--- config.mk ---
export PLATFORM = asap7
export DESIGN_NAME = countdown_seq_ctrl
export DESIGN_NICKNAME = d
export VERILOG_FILES = /design/src/rtl/countdown_seq_ctrl.sv
export SDC_FILE = /design/constraint.sdc
export NUM_CORES = 1
export LEC_CHECK = 0
export ABC_CLOCK_PERIOD_IN_PS = 275
export BUFFER_PORTS_ARGS = -buffer_cell BUFx4_ASAP7_75t_R
export CAP_MARGIN = 10
export CORE_MARGIN = 1.5
export CORE_UTILIZATION = 47
export CORNER = TC
export CTS_CLUSTER_DIAMETER = 40
export DETAILED_ROUTE_END_ITERATION = 7
export PLACE_DENSITY = 0.72
export RECOVER_POWER = 100
export SETUP_SLACK_MARGIN = 50.0
export SKIP_LAST_GASP = 1
export SLEW_MARGIN = 0
export SYNTH_ARGS = -nofsm -noshare
export SYNTH_HDL_FRONTEND = slang
export SYNTH_SLANG_ARGS = --single-unit
--- constraint.sdc ---
# times in ps, capacitances in fF
create_clock -name clk -period 275 [get_ports clk]
set_input_delay 27.5 -clock clk [delete_from_list [all_inputs] [get_ports clk]]
set_output_delay 27.5 -clock clk [all_outputs]
set_load 1 [all_outputs]
--- src/rtl/countdown_seq_ctrl.sv ---
// Prescaled down-counter timer controller: load, step, terminal count, and
// either stop (one-shot) or reload (auto-reload).
module countdown_seq_ctrl #(
  parameter int WIDTH    = 4,
  parameter int PRESCALE = 1
) (
  input  logic             clk,
  input  logic             reset,
  input  logic             start,
  input  logic             abort,
  input  logic             hold,
  input  logic             auto_reload,
  input  logic [WIDTH-1:0] load_val,
  output logic [WIDTH-1:0] count,
  output logic             busy,
  output logic             done,
  output logic             tc
);

  localparam int PW = (PRESCALE > 1) ? $clog2(PRESCALE) : 1;
  localparam logic [PW-1:0] PS_LAST = PW'(PRESCALE - 1);

  typedef enum logic [1:0] {
    S_IDLE = 2'd0,
    S_RUN  = 2'd1,
    S_DONE = 2'd2
  } state_e;

  state_e           state_q, state_d;
  logic [WIDTH-1:0] count_q, count_d;
  logic [WIDTH-1:0] reload_q, reload_d;
  logic             mode_q, mode_d;
  logic [PW-1:0]    presc_q, presc_d;
  logic             tc_q, tc_d;

  always_ff @(posedge clk) begin
    if (reset) begin
      state_q  <= S_IDLE;
      count_q  <= '0;
      reload_q <= '0;
      mode_q   <= 1'b0;
      presc_q  <= '0;
      tc_q     <= 1'b0;
    end else begin
      state_q  <= state_d;
      count_q  <= count_d;
      reload_q <= reload_d;
      mode_q   <= mode_d;
      presc_q  <= presc_d;
      tc_q     <= tc_d;
    end
  end

  always_comb begin
    state_d  = state_q;
    count_d  = count_q;
    reload_d = reload_q;
    mode_d   = mode_q;
    presc_d  = presc_q;
    tc_d     = 1'b0;

    if (abort) begin
      state_d = S_IDLE;
      count_d = '0;
      presc_d = '0;
    end else begin
      unique case (state_q)
        S_IDLE, S_DONE: begin
          count_d = '0;
          if (start) begin
            reload_d = load_val;
            mode_d   = auto_reload;
            presc_d  = '0;
            // A zero one-shot load has nothing to count: finish immediately.
            if (load_val == '0 && !auto_reload) begin
              state_d = S_DONE;
              tc_d    = 1'b1;
            end else begin
              state_d = S_RUN;
              count_d = load_val;
            end
          end
        end

        S_RUN: begin
          if (!hold) begin
            if (presc_q == PS_LAST) begin
              presc_d = '0;
              if (count_q > WIDTH'(1)) begin
                count_d = count_q - WIDTH'(1);
              end else if (count_q == WIDTH'(1)) begin
                count_d = '0;
                tc_d    = 1'b1;
                if (!mode_q) state_d = S_DONE;
              end else begin
                // Only reachable in auto-reload; a zero reload pulses tc every step.
                count_d = reload_q;
                if (reload_q == '0) tc_d = 1'b1;
              end
            end else begin
              presc_d = presc_q + PW'(1);
            end
          end
        end

        default: begin
          state_d = S_IDLE;
          count_d = '0;
          presc_d = '0;
        end
      endcase
    end
  end

  assign count = count_q;
  assign busy  = (state_q == S_RUN);
  assign done  = (state_q == S_DONE);
  assign tc    = tc_q;

endmodule

==> metrics, run 1 <==
unrepaired setup endpoints after global routing=false; Slew HR=81.2%; CP top delay family=flip-flops; synthesized flop and latch total=12; outcome=finished clean; Synth area leader=DFFHQNx1; Layout Nets=110; Hold Crit Class=in -> reg; PortBufs=16; most common cell after layout, fill and taps aside=BUFx4; Final Instance Area=12.6 µm²; Adder-Cell Fraction of Synth Area=0%; Max Cap Viol=0; Avg Cell Area, Syn=0.123 µm²; M4 wire length=26 µm; Clock Tree Buf Depth=2; largest family of logic cells by synthesized area=simple AND/OR/NAND/NOR gates; fin crit share=81.3%; drc violations=0; startpoint types=register; via count=828; core box area=19.4 µm²; die area=56.6 µm²; Crit path largest cell delay=71 ps; WS Path Type=reg -> out; initial drt markers=22; Post-CTS Hold Buffers=0; register area share after synthesis=36.4%; max frequency=4.47 GHz; Layout area overhead=30.8%; xor and xnor fraction of the mapped netlist area=0%; synth top area cells=DFFHQNx1, OA211x2, NAND2x1, AND3x1, INVx1; Die Y=7.52 µm; CP cell instances=INVx1, AND2x4, BUFx4; leading cell types in the layout, fill and taps excluded=BUFx4, INVx1, DFFHQNx1; post-synthesis simple-gate area fraction=31.3%; largest net degree at the start of global routing=11; top cell type's share of synthesized area=36.4%; Netlist Area Pre-Place=9.61 µm²; complex-gate fraction of the synthesized area=25.2%; CP bufs+invs=2; Leak=11.5 nW; num rows=16; Cells after Synth=78; clk slew on worst S/H paths=24 ps; Slew Viols, Final=0; Top Ports=17; slowest CP cell=DFFHQNx2; CP Max Fanout=9; total routed wirelength=209 µm; vias in the first global route=763; drt wl/cell=1.60 µm; Die X=7.52 µm; Slew @ Worst Pin=60.3 ps; Pre-antenna DRT Iters=2; clk sinks=12; Register Area=3.51 µm²; minimum clock period=224 ps; first-pass GRT wire length=330 µm; WL M2=81 µm; Fin. Hold Viols=0; syn nets=88; Vias/cell=6.32; diodes inserted=0; Layout fillers=119; clk_skew=2.40 ps; initial core utilization=49.6%; ANT nets after route=0; CP arrival=196 ps; htree depth=1; clock root buffer=BUFx2; latest clock arrival within the worst-skew pair=42 ps; Worst setup EP type=primary output; M3 wire len=88 µm; yosys warns=1; share of cells above drive strength 1=45.5%; worst endpoint required time=248 ps; gpl congestion=0.493; setup_tns=0 ps; Total GRT Usage=4.52%; grt total ovfl=0; dpl hpwl=164 µm; Max VDD drop=2.67 mV; area of the multi-input gates=5.42 µm²; CTS tree=built; Placement Cell Area=12.1 µm²; pwr dens=9350 mW/mm²; CTS Buf Count=3; Final setup violation count=0; Synth cell types=22
==> power breakdown <==
part / total (W) / internal, W / leakage [nW] / switching, W
combinational: 0.0000238 / 0.0000136 / 8.46 / 0.0000102
clock: 0.0000363 / 0.0000178 / 0.341 / 0.0000185
sequential: 0.0000575 / 0.0000545 / 2.73 / 0.00000297
total: 0.000118 / 0.0000859 / 11.5 / 0.0000317
==> metal layers <==
layer  up-vias  track usage (%)  share of wire (%)
M5           0             2.48                5.7
M1         325                -                  -
M3          65             8.00                 42
M4          11             2.51                 12
M2         427             9.40                 39
M6           0                0                  0
M7           -                0                  0
==> cell families (layout without fill, tap and decap cells) <==
logic type,count (synthesis),count (layout)
AO/OA/AOI/OAI,20,20
buffers and inverters,14,35
flip-flops,12,12
AND/OR/NAND/NOR,32,32
==> through the flow <==
stage	worst slack (ps)	power (W)	cells	utilization, %	hold WS (ps)
3_5_place_dp	62.1	0.0000827	125	62.4	71.5
6_report	51.3	0.000118	131	64.9	22.5
3_3_place_gp	64.1	0.0000826	125	62.4	71.4
5_1_grt	46.6	0.000121	131	64.9	21.0
2_1_floorplan	66.8	0.0000750	78	-	46.9
4_1_cts	50.0	0.000117	129	64.2	22.4
==> repair_timing <==
action,4_1_cts,5_1_grt
setup buffers,0,2
gates resized for setup,0,1
endpoints found under the setup margin,0,1
==> area by class of cell <==
| type | count | area share (%) |
|---|---|---|
| tap | 32 | 7.42 |
| clock buffer | 4 | 2.67 |
| sequential | 12 | 28.0 |
| timing repair buffer | 18 | 14.2 |
| multi-input combinational | 52 | 43.2 |
| inverter | 13 | 4.64 |
==> synthesized netlist by cell type (all sizes together) <==
cell    instances
INV            13
AO32            4
AO21            1
AND5            1
NOR2            2
AND3            6
OAI21           1
OA211           8
OR3             1
OA21            4
OR2             2
OA31            1
AND2            4
OR5             2
BUF             1
DFFHQN         12
NAND2          10
AND4            4
AO222           1
==> flip-flops by register name (all words and copies together) (netlist names) <==
register,count
state_q,2
tc,1
reload_q,4
mode_q,1
count,4
==> worst paths after layout <==
path                            depth (start not counted)                    start  slack [ps]               endpoint
worst max-delay path                                    3  state_q[0]$_SDFFE_PP0P_          51                   busy
worst min-delay path                                    2              auto_reload          22    mode_q$_SDFFE_PP0P_
worst min register to register                          2    count[2]$_SDFFE_PP0P_          86  count[2]$_SDFFE_PP0P_
worst max register to register                          4    count[1]$_SDFFE_PP0P_          63  count[3]$_SDFFE_PP0P_
Note: power is estimated with default switching activity, not from simulation.
==> inputs of run 2 (changes only) <==
Settings changed: ABC_CLOCK_PERIOD_IN_PS 275 to 180, PLACE_DENSITY 0.72 to 0.75.
Clock period 275 ps to 180 ps, I/O delays scaled along.
==> run 2 against run 1 <==
The flow now finishes with violations (negative setup slack). Wire length rose by 15%. Sequential power rose by 51%. Core utilization rose by 12 points. Total power rose by 63%. Clock-buffer cell count did not move. Worst hold slack got worse by 8.4 ps. First-iteration DRC count rose by 18%. Combinational power rose by 110%. Design area rose by 18%. Worst setup slack got worse by 73 ps. Via count rose by 13%.
==> metrics, run 2 (same netlist as run 1, synthesis figures left out) <==
Hold Crit Class=in -> reg; htree depth=1; flop2flop setup slack=-21 ps; grt total ovfl=0; Slew Viols, Final=0; clock root buffer=BUFx2; crit path to=state_q[0]$_SDFFE_PP0P_; Fin. Hold Viols=0; beginning of the worst register-to-register path=count[0]$_SDFFE_PP0P_; minimum clock period=201 ps; R2R cell count=5; area of the multi-input gates=5.57 µm²; Vias/cell=6.25; core box area=19.4 µm²; Post-CTS Hold Buffers=0; Slew HR=81.8%; ANT nets after route=0; Final setup violation count=18; Slew @ Worst Pin=58.4 ps; outcome=finished with violations; clk_skew=2.53 ps; leading cell types in the layout, fill and taps excluded=BUFx3, DFFHQNx1, BUFx4; via count=937; max frequency=4.97 GHz; failing checks=negative setup slack; Layout Nets=129; Leak=16.5 nW; clk slew on worst S/H paths=25 ps; num rows=16; CTS tree=built; WS Path Type=reg -> reg; non-filler cells, final=150; drc violations=0; CP arrival=243 ps; initial drt markers=26; dpl hpwl=175 µm; fin crit share=112%; die area=56.6 µm²; pwr dens=12900 mW/mm²; vias in the first global route=856; CP Max Fanout=4; Register Area=3.51 µm²; CTS Buf Count=3; unrepaired setup endpoints after global routing=true; Worst setup EP type=register; share of cells above drive strength 1=57.6%; most common cell after layout, fill and taps aside=BUFx3; Total GRT Usage=5.08%; total routed wirelength=241 µm; Max VDD drop=5.43 mV; Layout area overhead=54.6%; Layout fillers=98; worst setup path startpoint=count[0]$_SDFFE_PP0P_; PortBufs=16; clk sinks=12; dpl cells=138; Hold WS=14.1 ps; Die X=7.52 µm; hold-critical path depth=2; worst endpoint required time=221 ps; reg2reg end=state_q[0]$_SDFFE_PP0P_; startpoint types=register; Die Y=7.52 µm; largest net degree at the start of global routing=11; diodes inserted=0; gpl congestion=0.508; final worst slack=-21.3 ps; initial core utilization=49.6%; latest clock arrival within the worst-skew pair=42 ps; Pre-antenna DRT Iters=2; Clock Tree Buf Depth=2; Max Cap Viol=0; first-pass GRT wire length=380 µm; drt wl/cell=1.61 µm; Top Ports=17
[run 2: critical path, stage by stage, from the launching register on]
cell	delay [ps]
DFFHQNx1	59
BUFx3	26
BUFx6f	18
OR5x1	46
AO32x1	32
AND2x2	19
[run 2: worst min path at each step]
stage | end | startpoint
floorplan | mode_q$_SDFFE_PP0P_ | auto_reload
global placement | mode_q$_SDFFE_PP0P_ | auto_reload
detailed placement | mode_q$_SDFFE_PP0P_ | auto_reload
CTS | mode_q$_SDFFE_PP0P_ | auto_reload
global route | mode_q$_SDFFE_PP0P_ | auto_reload
finish | mode_q$_SDFFE_PP0P_ | auto_reload
[run 2: power by group]
part | leakage, nW | internal [W] | switching [W] | total (W)
sequential | 2.73 | 0.0000832 | 0.00000351 | 0.0000867
clock | 0.341 | 0.0000272 | 0.0000284 | 0.0000556
combinational | 13.4 | 0.0000297 | 0.0000196 | 0.0000493
[run 2: layout make-up]
type / instances / area share (%)
tap: 32 / 6.28
inverter: 13 / 4.32
multi-input combinational: 52 / 37.5
clock buffer: 4 / 2.26
timing repair buffer: 37 / 26.0
sequential: 12 / 23.7
[run 2: repair_timing]
item	in CTS	in global routing
endpoints found under the hold margin	0	0
endpoints found under the setup margin	19	19
pin swaps	6	3
setup buffers	6	2
resized for setup	15	3
[run 2: layer usage]
layer	routed length (µm)	vias up	global-route usage (%)
M1	-	363	-
M2	88	481	10.9
M3	109	82	9.90
M4	35	11	2.44
M5	8	0	1.61
M6	0	0	0
M7	0	-	0
[run 2: through the flow]
stage	utilization, %	TNS (ps)	cell area [µm²]	total power, W	setup WS (ps)
final	76.7	-256	14.9	0.000192	-21.3
after CTS	75.6	-184	14.6	0.000189	-17.4
after global placement	68.4	-66.1	13.2	0.000132	-13.8
after global routing	76.7	-325	14.9	0.000195	-26.4
after floorplan	-	-86.8	9.68	0.000115	-23.4
after detailed placement	68.4	-75.9	13.2	0.000133	-16.0
==> inputs of run 3 (changes only) <==
Settings changed: MAX_ROUTING_LAYER from default to M5.
==> run 3 against run 2 <==
The flow still finishes with violations (negative setup slack). Clock power shrank 3%. First-iteration DRC count shrank 62%. Non-clock buffer count grew 2. Sequential share of layout area shrank 0.59 points. Final cell count grew 2.0%. Clock skew grew 0.22 ps. Worst hold slack gained 0.88 ps. Fmax grew 1.0%. Wire length shrank 3.7%. Sequential power is essentially flat. Critical endpoint unchanged.
==> metrics, run 3 (same netlist as run 1, synthesis figures left out) <==
Clock Tree Buf Depth=2; M3 wire len=110 µm; drt wl/cell=1.52 µm; R2R cell count=5; Final Instance Area=15.2 µm²; dpl ws=-15.6 ps; beginning of the worst register-to-register path=count[2]$_SDFFE_PP0P_; PortBufs=16; Pre-antenna DRT Iters=4; Top Ports=17; core box area=19.4 µm²; CP Max Fanout=4; Layout area overhead=58.6%; num rows=16; CTS tree=built; Total GRT Usage=6.53%; flop2flop setup slack=-19 ps; Final setup violation count=17; end of the worst hold path=mode_q$_SDFFE_PP0P_; clock root buffer=BUFx2; WS Path Type=reg -> reg; most common cell after layout, fill and taps aside=BUFx3; Slew @ Worst Pin=58.9 ps; clk sinks=12; vias in the first global route=862; largest net degree at the start of global routing=11; worst endpoint required time=218 ps; Placement Cell Area=13.2 µm²; dpl cells=138; Layout Nets=132; CTS Buf Count=3; first-pass GRT wire length=377 µm; Max Cap Viol=0; max frequency=5.02 GHz; Slew Viols, Final=0; Die Y=7.52 µm; dpl hpwl=176 µm; Max VDD drop=5.53 mV; clk_skew=2.75 ps; minimum clock period=199 ps; failing checks=negative setup slack; leading cell types in the layout, fill and taps excluded=BUFx3, DFFHQNx1, BUFx4; WL M2=98 µm; startpoint types=register; Hold Crit Class=in -> reg; Slew HR=81.6%; fin crit share=111%; pwr dens=12600 mW/mm²; hold-critical path depth=2; unrepaired setup endpoints after global routing=true; grt total ovfl=0; die area=56.6 µm²; Util after Layout=78.7%; clk slew on worst S/H paths=23 ps; final worst slack=-19.2 ps; total power=0.000192 W; Vias/cell=6.02; Die X=7.52 µm; htree depth=1; outcome=finished with violations; hold_sp=auto_reload; diodes inserted=0; total routed wirelength=232 µm; via count=921; gpl congestion=0.562; reg2reg end=state_q[0]$_SDFFE_PP0P_; ANT nets after route=0; initial core utilization=49.6%; Fin. Hold Viols=0; latest clock arrival within the worst-skew pair=41 ps; Post-CTS Hold Buffers=0; M4 wire length=15 µm; initial drt markers=10; non-filler cells, final=153; CP arrival=238 ps; drc violations=0; Leak=17.2 nW; share of cells above drive strength 1=59.5%; Worst setup EP type=register
run 3: changes by cell type in the layout (fill, tap and decap cells not counted), sizes merged:
cell	before	now
OR2	2	3
BUF	41	43
run 3: cell type report:
cell class / count / area (µm²)
clock buffers: 4 / 0.335
fillers: 90 / 4.13
inverters: 13 / 0.656
multi-input cells: 53 / 5.72
flip-flops and latches: 12 / 3.51
well taps: 32 / 0.933
repair buffers: 39 / 4.08
run 3: how the worst max path moves through the flow:
stage / slack (ps) / depth (start not counted) / startpoint / endpoint
4_1_cts: -18 / 3 / state_q[0]$_SDFFE_PP0P_ / busy
3_3_place_gp: -14 / 4 / count[2]$_SDFFE_PP0P_ / count[3]$_SDFFE_PP0P_
3_5_place_dp: -16 / 4 / count[2]$_SDFFE_PP0P_ / count[3]$_SDFFE_PP0P_
5_1_grt: -23 / 3 / state_q[0]$_SDFFE_PP0P_ / busy
2_1_floorplan: -23 / 4 / count[1]$_SDFFE_PP0P_ / count[3]$_SDFFE_PP0P_
6_report: -19 / 5 / count[2]$_SDFFE_PP0P_ / state_q[0]$_SDFFE_PP0P_
run 3: critical path, stage by stage, from the launching register on:
cell      delay [ps]
DFFHQNx1          64
BUFx3             27
NAND2x1            8
OR5x1             46
AO32x1            31
AND2x2            19
run 3: where the power goes:
group	switching [W]	internal [W]	total, W
clock	0.0000268	0.0000272	0.0000540
combinational	0.0000201	0.0000311	0.0000512
sequential	0.00000354	0.0000833	0.0000868
total	0.0000504	0.000142	0.000192
run 3: per-layer routing:
metal / part of all wire [%] / global-route usage (%) / vias to the layer above
M3: 47 / 9.85 / 46
M7: 0 / - / -
M4: 6.5 / 2.08 / 8
M1: - / - / 370
M5: 3.0 / 1.31 / 0
M6: 0 / - / 0
M2: 42 / 11.1 / 497
run 3: timing repair:
action,in CTS,in global routing
setup buffers,7,3
hold endpoints to repair,0,0
gates resized for setup,16,6
setup endpoints to repair,19,19
pin swaps,6,4
gates cloned,0,1
run 3: metrics by stage:
step                hold WS (ps)  setup TNS, ps
CTS                         14.4           -178
global route                12.4           -298
detailed placement          62.4          -78.1
floorplan                   37.4          -86.8
global placement            62.3          -66.4
finish                      15.0           -221
